[src/rtl/packetizer.sv]
// Transmit framer: registers one payload, then streams a length/stream header word, a
// per-stream sequence word and the payload words over a valid/ready/last handshake.
module packetizer #(
  parameter int unsigned MAX_BYTES = 37,
  parameter int unsigned STREAMS   = 32
) (
  input  logic                     clk,
  input  logic                     reset_b,
  input  logic [0:8*MAX_BYTES-1]   payloadIn,
  input  logic [5:0]               payloadLen,
  input  logic [15:0]              streamId,
  input  logic                     payloadIn_val,
  output logic                     payloadIn_ready,
  output logic [31:0]              dataOut,
  output logic                     dataOut_val,
  input  logic                     dataOut_ready,
  output logic                     dataOut_last,
  output logic                     lenError
);

  localparam int unsigned MaxWords = (MAX_BYTES + 3) / 4;
  localparam int unsigned PadBytes = 4 * MaxWords;
  localparam int unsigned IdxW     = $clog2(MaxWords + 1);
  localparam int unsigned SidW     = $clog2(STREAMS);

  typedef enum logic [1:0] {StIdle, StHdr, StSeq, StData} state_e;

  state_e                 state_q, state_d;
  logic [0:8*PadBytes-1]  pay_q, pay_d;
  logic [31:0]            seq_q, seq_d;
  logic [IdxW-1:0]        idx_q, idx_d;
  logic [IdxW-1:0]        w_q, w_d;
  logic [31:0]            data_q, data_d;
  logic                   val_q, val_d;
  logic                   last_q, last_d;
  logic                   rdy_q, rdy_d;
  logic                   lerr_q, lerr_d;
  logic [31:0]            seq_tab_q [STREAMS];
  logic [31:0]            seq_tab_d [STREAMS];

  logic                   accept;
  logic                   len_ok;
  logic [SidW-1:0]        sid;
  logic [31:0]            seq_next;
  logic [IdxW-1:0]        words_in;
  logic [0:8*PadBytes-1]  pay_masked;
  logic [IdxW-1:0]        sel_idx;
  logic [31:0]            word_nxt;

  assign accept   = payloadIn_val && rdy_q;
  assign len_ok   = (payloadLen != 6'd0) && (32'(payloadLen) <= MAX_BYTES);
  assign sid      = streamId[SidW-1:0];
  assign seq_next = seq_tab_q[sid] + 32'd1;
  assign words_in = IdxW'((32'(payloadLen) + 32'd3) >> 2);

  // Bytes past the length are zeroed on capture so the last word needs no masking later.
  always_comb begin
    pay_masked = '0;
    for (int k = 0; k < int'(MAX_BYTES); k++) begin
      if (k < int'(payloadLen)) begin
        pay_masked[8*k +: 8] = payloadIn[8*k +: 8];
      end
    end
  end

  assign sel_idx = (state_q == StSeq) ? '0 : idx_q + IdxW'(1);

  always_comb begin
    word_nxt = '0;
    for (int j = 0; j < int'(MaxWords); j++) begin
      if (IdxW'(j) == sel_idx) begin
        word_nxt = pay_q[32*j +: 32];
      end
    end
  end

  always_comb begin
    state_d   = state_q;
    pay_d     = pay_q;
    seq_d     = seq_q;
    idx_d     = idx_q;
    w_d       = w_q;
    data_d    = data_q;
    val_d     = val_q;
    last_d    = last_q;
    rdy_d     = rdy_q;
    lerr_d    = 1'b0;
    seq_tab_d = seq_tab_q;
    case (state_q)
      StIdle: begin
        if (accept) begin
          if (len_ok) begin
            state_d        = StHdr;
            pay_d          = pay_masked;
            seq_d          = seq_next;
            seq_tab_d[sid] = seq_next;
            w_d            = words_in;
            idx_d          = '0;
            data_d         = {16'(payloadLen) + 16'd8, streamId};
            val_d          = 1'b1;
            last_d         = 1'b0;
            rdy_d          = 1'b0;
          end else begin
            lerr_d = 1'b1;
          end
        end
      end
      StHdr: begin
        if (dataOut_ready) begin
          state_d = StSeq;
          data_d  = seq_q;
        end
      end
      StSeq: begin
        if (dataOut_ready) begin
          state_d = StData;
          idx_d   = '0;
          data_d  = word_nxt;
          last_d  = (w_q == IdxW'(1));
        end
      end
      StData: begin
        if (dataOut_ready) begin
          if (idx_q == w_q - IdxW'(1)) begin
            state_d = StIdle;
            data_d  = '0;
            val_d   = 1'b0;
            last_d  = 1'b0;
            rdy_d   = 1'b1;
          end else begin
            idx_d  = idx_q + IdxW'(1);
            data_d = word_nxt;
            last_d = (idx_q + IdxW'(2) == w_q);
          end
        end
      end
      default: state_d = StIdle;
    endcase
  end

  always_ff @(posedge clk or negedge reset_b) begin
    if (!reset_b) begin
      state_q <= StIdle;
      pay_q   <= '0;
      seq_q   <= '0;
      idx_q   <= '0;
      w_q     <= '0;
      data_q  <= '0;
      val_q   <= 1'b0;
      last_q  <= 1'b0;
      rdy_q   <= 1'b1;
      lerr_q  <= 1'b0;
      for (int i = 0; i < int'(STREAMS); i++) begin
        seq_tab_q[i] <= '0;
      end
    end else begin
      state_q <= state_d;
      pay_q   <= pay_d;
      seq_q   <= seq_d;
      idx_q   <= idx_d;
      w_q     <= w_d;
      data_q  <= data_d;
      val_q   <= val_d;
      last_q  <= last_d;
      rdy_q   <= rdy_d;
      lerr_q  <= lerr_d;
      for (int i = 0; i < int'(STREAMS); i++) begin
        seq_tab_q[i] <= seq_tab_d[i];
      end
    end
  end

  assign payloadIn_ready = rdy_q;
  assign dataOut         = data_q;
  assign dataOut_val     = val_q;
  assign dataOut_last    = last_q;
  assign lenError        = lerr_q;

endmodule
[config.mk]
export PLATFORM = asap7
export DESIGN_NAME = packetizer
export DESIGN_NICKNAME = d
export VERILOG_FILES = /design/src/rtl/packetizer.sv
export SDC_FILE = /design/constraint.sdc
export NUM_CORES = 2
export LEC_CHECK = 0
export ABC_AREA = 1
export BUFFER_PORTS_ARGS = -buffer_cell BUFx4_ASAP7_75t_R
export CAP_MARGIN = 10
export CORE_MARGIN = 1
export CORE_UTILIZATION = 50
export CORNER = TC
export CTS_CLUSTER_SIZE = 8
export DETAILED_ROUTE_END_ITERATION = 16
export HOLD_SLACK_MARGIN = 10.0
export PLACE_DENSITY_LB_ADDON = 0.2
export SLEW_MARGIN = 20
export SYNTH_ARGS = -nofsm -noshare
export SYNTH_HDL_FRONTEND = slang
export SYNTH_SLANG_ARGS = --single-unit
[constraint.sdc]
# times in ps, capacitances in fF
create_clock -name clk -period 456 [get_ports clk]
set_clock_uncertainty 5 [all_clocks]
set_input_delay 68.4 -clock clk [delete_from_list [all_inputs] [get_ports clk]]
set_output_delay 68.4 -clock clk [all_outputs]
set_load 2 [all_outputs]
# Word level (Yosys, flattened, before mapping)
# Cells that the tools add are included.
totals:
  ff_bits: 1398
  in_bits: 322
op_classes:
  n_addsub: 6
  magnitude_cmp: 40
  n_eq_ne: 22
  mux: 91
  bitwise_logic: 1
  reduce_logical: 14
ops:
  columns: ["operator", "count"]
  rows:
  - ["$bwmux W1024", 1]
  - ["$mux W32", 19]
  - ["$mux W8", 37]
  - ["$bmux W32 S5", 1]
  - ["$demux W32 S5", 1]
  - ["$pmux W32 S4", 1]
  - ["$lt A5 B6 Y1 const A", 16]
  - ["$lt A4 B6 Y1 const A", 8]
  - ["$add A32 B1 Y32 const B", 1]
  - ["$lt A6 B6 Y1 const A", 5]
  - ["$lt A3 B6 Y1 const A", 4]
  - ["$mux W4", 6]
  - ["$eq A3 B4 Y1 const A", 4]
  - ["$reduce_and A5 Y1", 3]
  - ["$mux W1", 14]
  - ["$ne A2 B2 Y1 const B", 7]
  - ["$lt A1 B6 Y1 const A", 2]
  - ["$lt A2 B6 Y1 const A", 2]
  - ["$mux W2", 6]
  - ["$pmux W4 S3", 1]
  - ["$reduce_and A6 Y1", 2]
  - ["$eq A2 B4 Y1 const A", 2]
  - ["$eq A4 B4 Y1", 2]
  - ["$eq A4 B4 Y1 const A", 2]
  - ["other kinds (23)", 27]

# Longest topological paths before layout
depth:
  ltp_word: 16
  mapped_depth: 20
  mapped_depth_nobuf: 17

# Worst setup path before layout
# OpenSTA, ideal clock, no wires.
synth_path:
  kind: "input to register"
  startpoint: "input streamId[1]"
  endpoint: "register seq_tab_q[1016] (netlist bit)"
  setup_ps: 25.5
  t_arrival_ps: 477.3
  required_time_ps: 425.5
  slack_ps: -51.8
  cell_stages: 17
  n_path_buf: 5
  cell_sequence: "BUFx12f -> BUFx12f -> NOR2x2 -> BUFx6f -> BUFx6f -> AO22x1 -> OAI21x1 -> AND4x1 -> NAND2x1 -> NAND2x1 -> NOR2x1 -> NAND3x1 -> NOR3x2 -> NAND3x2 -> XNOR2x2 -> BUFx3 -> AOI21x1"
synth_between:
  elab_chain_len: 6
  word_cells_on_any_way: 11
  cone_classes: "1 x add/sub; 2 x order compare; 6 x mux; 1 x bitwise; 1 x reduce/logical"
synth_lines:
  columns: ["item", "line_no", "rtl"]
  rows:
  - ["from (decl)", "11", "input logic [15:0] streamId,"]
  - ["$not A5 Y6 (not written as such) *", "53, 96", null]
  - ["$bmux W32 S5, or another cell as far along", "53", "assign seq_next = seq_tab_q[sid] + 32'd1;"]
  - ["$mux W32 (not written as such) / $logic_and A1 B1 Y1 (equally long branches)", "53, 96", null]
  - ["$mux W32, on equally long branches", "53, 96", null]
  - ["$add A32 B1 Y32 / $demux W32 S5 (equally long branches)", "53, 96", null]
  - ["$bwmux W1024 *", "96", "seq_tab_d[sid] = seq_next;"]
  - ["to (signal, indexed assignment)", "168", "seq_tab_q[i] <= seq_tab_d[i];"]
  - ["to (decl)", "38", "logic [31:0] seq_tab_q [STREAMS];"]
# Every way passes the cells marked *; elsewhere a longest branch is shown, timed or not. The select of a mux whose other input is x is not followed.
# A chain may end at the register's enable or synchronous reset.

# Worst setup path in the final report
layout_path:
  startpoint: "input streamId[1]"
  endpoint: "register seq_tab_q[409] (netlist bit)"
# The elaborated chain is that of the path after synthesis.

==> flow_summary.yaml <==
timing:
  tightest_slew_ps: 300
  slew_violations: 0
  whs_ps: 26.0
  timing.final.crit_share: 1.14
  fmax_ghz: 1.92
  rsz0062_at_grt: "yes"
  worst_slack_ps: -64.2
  slew_headroom: 0.0621
  period_needed_ps: 520
  hold_viol_final: 0
  tns_ps: -28268
  setup_violations: 710
synth:
  synthArstFlopShare: 1.00
  yosysWarnings: 1
  yosysTopAreaCell: "DFFASRHQNx1"
  synth.distinct_cells: 44
  syn_avg_cell_area_um2: 0.141
  yosys_most_used_dff: "DFFASRHQNx1"
  synth_top_area_share: 0.490
  seq_area_frac_synth: 0.490
  synth_area_leaders: "DFFASRHQNx1 49%, NOR2x1 9.0%, AOI21x1 7.2%"
  synthesis.area_um2: 1080
  synth_cells: 7654
  synth_seq_cells: 1398
drt:
  first_pass_iters: 6
  wl_m2_um: 10200
  via_per_inst: 7.76
  wl_m3_um: 15200
  drt-total-wl_um: 31500
  vias: 86100
  drcViolationCount: 0
  antenna_left: 0
  drtIter0Drc: 2259
  avgRoutedWirePerCell_um: 2.84
  wl_m4_um: 5170
  top_layer: "M7"
grt:
  grt_overflow: 0
  grt_first_pass_wirelength_um: 45900
  grt_max_degree: 175
  grt_pass1_vias: 75500
  grt_use_total: 0.156
pwr:
  net-switching-power_mw: 3.62
  p_leak_nw: 1180
  pwr-share-clk: 0.477
  power_frac_comb: 0.229
  power_frac_seq: 0.293
  cell_internal_pwr_mw: 8.87
  swShare: 0.290
  ir_worst_vdd_mv: 5.65
  powerDensity_nw_per_um2: 8950
clock_network:
  numCtsBuffers: 192
  htreeDepth: 4
  cts.sinks: 1398
  clkTransAtPathRegs_ps: 11
  root_buffer: "BUFx16f"
  cts_tree: "done"
  clk_latency_ps: 122
  clk_path_buf_depth: 3
outcome:
  violations: "setup timing"
  status: "complete, but fails checks"
die:
  die_area_um2: 2350
  die_w_um: 48.5
  num_io_pins: 358
  start_util: 0.504
  dieHeight_um: 48.5
  rows: 171
  core-area_um2: 2140
final_layout:
  antennaDiodeCount: 0
  multi_input_area_um2: 446
  drive_above_1_share: 0.248
  fill_cells: 10100
  regArea_um2: 530
  final_nets: 11000
  syn2layout_area_growth_pct: 29.1
hold_path:
  min_from: "payloadIn[283]"
  min_path_type: "in2reg"
  whs_path_depth: 5
  holdPathEnd: "pay_q[283]"
critical_path:
  worst-endpoint-arrival_ps: 601
  endpoint_kind: "flip-flop"
  r2r-start: "seq_tab_q[737]"
  path_class: "in2reg"
  cp_max_fo: 51
  rrSetupSlack_ps: -42
  worstPathRequired_ps: 537
  startpoint_type: "input pin"
  reg2reg_to: "seq_tab_q[780]"
  reg2regPathDepth: 17
place:
  gp_congestion: 0.633
  place.detailed.hpwl_um: 20800
  port_buffers: 357
job:
  drv_cap: 0
-- power by group through the flow --
stage	Clock [mW]	Sequential [mW]	Combinational, mW
final	5.96	3.67	2.86
after global placement	0	3.69	2.60
after CTS	5.96	3.65	2.78
after detailed placement	0	3.70	2.63
after floorplan	0	3.65	1.95
after global routing	6.11	3.69	2.96
-- registers in the layout, summed over array words and instances, names as in the netlist --
| register | flops |
|---|---|
| seq_q | 32 |
| seq_tab_q | 1024 |
| idx_q | 4 |
| w_q | 4 |
| dataOut_last | 1 |
| dataOut | 32 |
| dataOut_val | 1 |
| state_q | 2 |
| pay_q | 296 |
| payloadIn_ready | 1 |
| lenError | 1 |
-- synth_stat cells (4+ instances only) --
library cell,n
BUFx2,522
NOR2x2,7
AND2x2,110
AO32x1,21
AOI221x1,9
OAI22x1,48
NAND3x1,4
OA21x2,135
DFFASRHQNx1,1398
OA22x2,5
NAND2x2,9
OAI21x1,349
INVx1,1394
AO22x1,406
AND5x1,7
XNOR2x2,12
XOR2x2,13
NOR2x1,1115
AO221x1,116
OR2x2,8
AOI21x1,668
OR4x1,11
BUFx3,51
OA211x2,41
AOI22x1,57
BUFx4f,6
NAND2x1,99
BUFx6f,14
AND4x1,21
AND3x1,195
AO21x1,635
BUFx12f,9
OR3x1,141
-- through the flow --
stage,instance area [um2],power [mW],util,setup slack (ps),cells
2_1_floorplan,1150,5.59,-,-51.2,9051
3_3_place_gp,1230,6.30,0.573,-158,9981
3_5_place_dp,1230,6.33,0.573,-159,9981
4_1_cts,1380,12.4,0.646,-26.0,11000
5_1_grt,1400,12.8,0.651,-52.8,11100
6_report,1400,12.5,0.651,-64.2,11100
-- cells in the final DEF, fill, tap and decap left out, types with 13 or more instances in the layout --
cell type and n:
OR3x1 141, OAI21x1 349, AND3x1 195, NOR2x2 51
BUFx4 355, NAND2x2 16, BUFx10 28, OAI22x1 48
BUFx2 832, AND4x1 18, NAND2x1 92, OA211x2 41
AO22x1 397, AND2x2 110, NOR2x1 1071, XOR2x2 13
INVx1 1389, BUFx12f 19, AO32x1 21, BUFx3 489
AO21x1 635, OA21x2 135, BUFx24 206, AO221x1 116
AOI22x1 57, DFFASRHQNx1 1398, AOI21x1 668, BUFx6f 268
TIEHIx1 1398
-- kinds of logic after synthesis --
| group | after synthesis | share of synthesized area |
|---|---|---|
| buf+inv | 2002 | 0.101 |
| simple gates | 1735 | 0.143 |
| compound gates | 2493 | 0.262 |
| flops | 1398 | 0.490 |
| other cells | 1 | 0.0000404 |
| xor+xnor | 25 | 0.00371 |
-- worst max path at each step --
| stage | startpoint | end | slack [ps] |
|---|---|---|---|
| 6_report | streamId[1] | seq_tab_q[409] | -64 |
| 5_1_grt | seq_tab_q[737] | seq_tab_q[1017] | -53 |
| 4_1_cts | seq_tab_q[481] | seq_tab_q[792] | -26 |
| 3_5_place_dp | streamId[0] | seq_tab_q[543] | -159 |
| 3_3_place_gp | streamId[0] | seq_tab_q[543] | -158 |
| 2_1_floorplan | streamId[1] | seq_tab_q[655] | -51 |
-- routing by layer --
layer  track usage  up-vias
M5          0.0316       37
M1               -    29400
M6        0.000182        6
M4          0.0484      734
M3           0.313     8059
M2           0.375    47900
M7         0.00116        -
-- cell type report --
type                            count  share of cell area
Multi-Input combinational cell   4253               0.319
Clock buffer                      198              0.0617
Clock inverter                      8             0.00225
Sequential cell                  1398               0.379
Timing Repair Buffer             2016               0.140
Tie cell                         1398              0.0438
Tap cell                          428             0.00894
Inverter                         1400              0.0441
-- what timing repair did --
item                                   in CTS  in global routing
pin swaps                                  51                106
setup buffers                              11                 34
setup endpoints to repair                 551                775
hold buffers                              832                  0
endpoints found under the hold margin     493                  0
resized for setup                          86                121
gates cloned                               16                 17
-- worst max-delay path, stage by stage --
cell	delay, ps
BUFx4	34
AND2x6	35
BUFx12f	21
AO22x2	55
OAI21x1	16
AND4x1	35
NAND2x1	17
NAND2x1	18
NOR2x1	23
NAND3x1	34
NOR3x2	32
BUFx6f	28
NAND3x2	14
BUFx6f	23
OAI21x1	31
BUFx10	40
AOI21x1	13
Power figures use the tool's default switching activity.
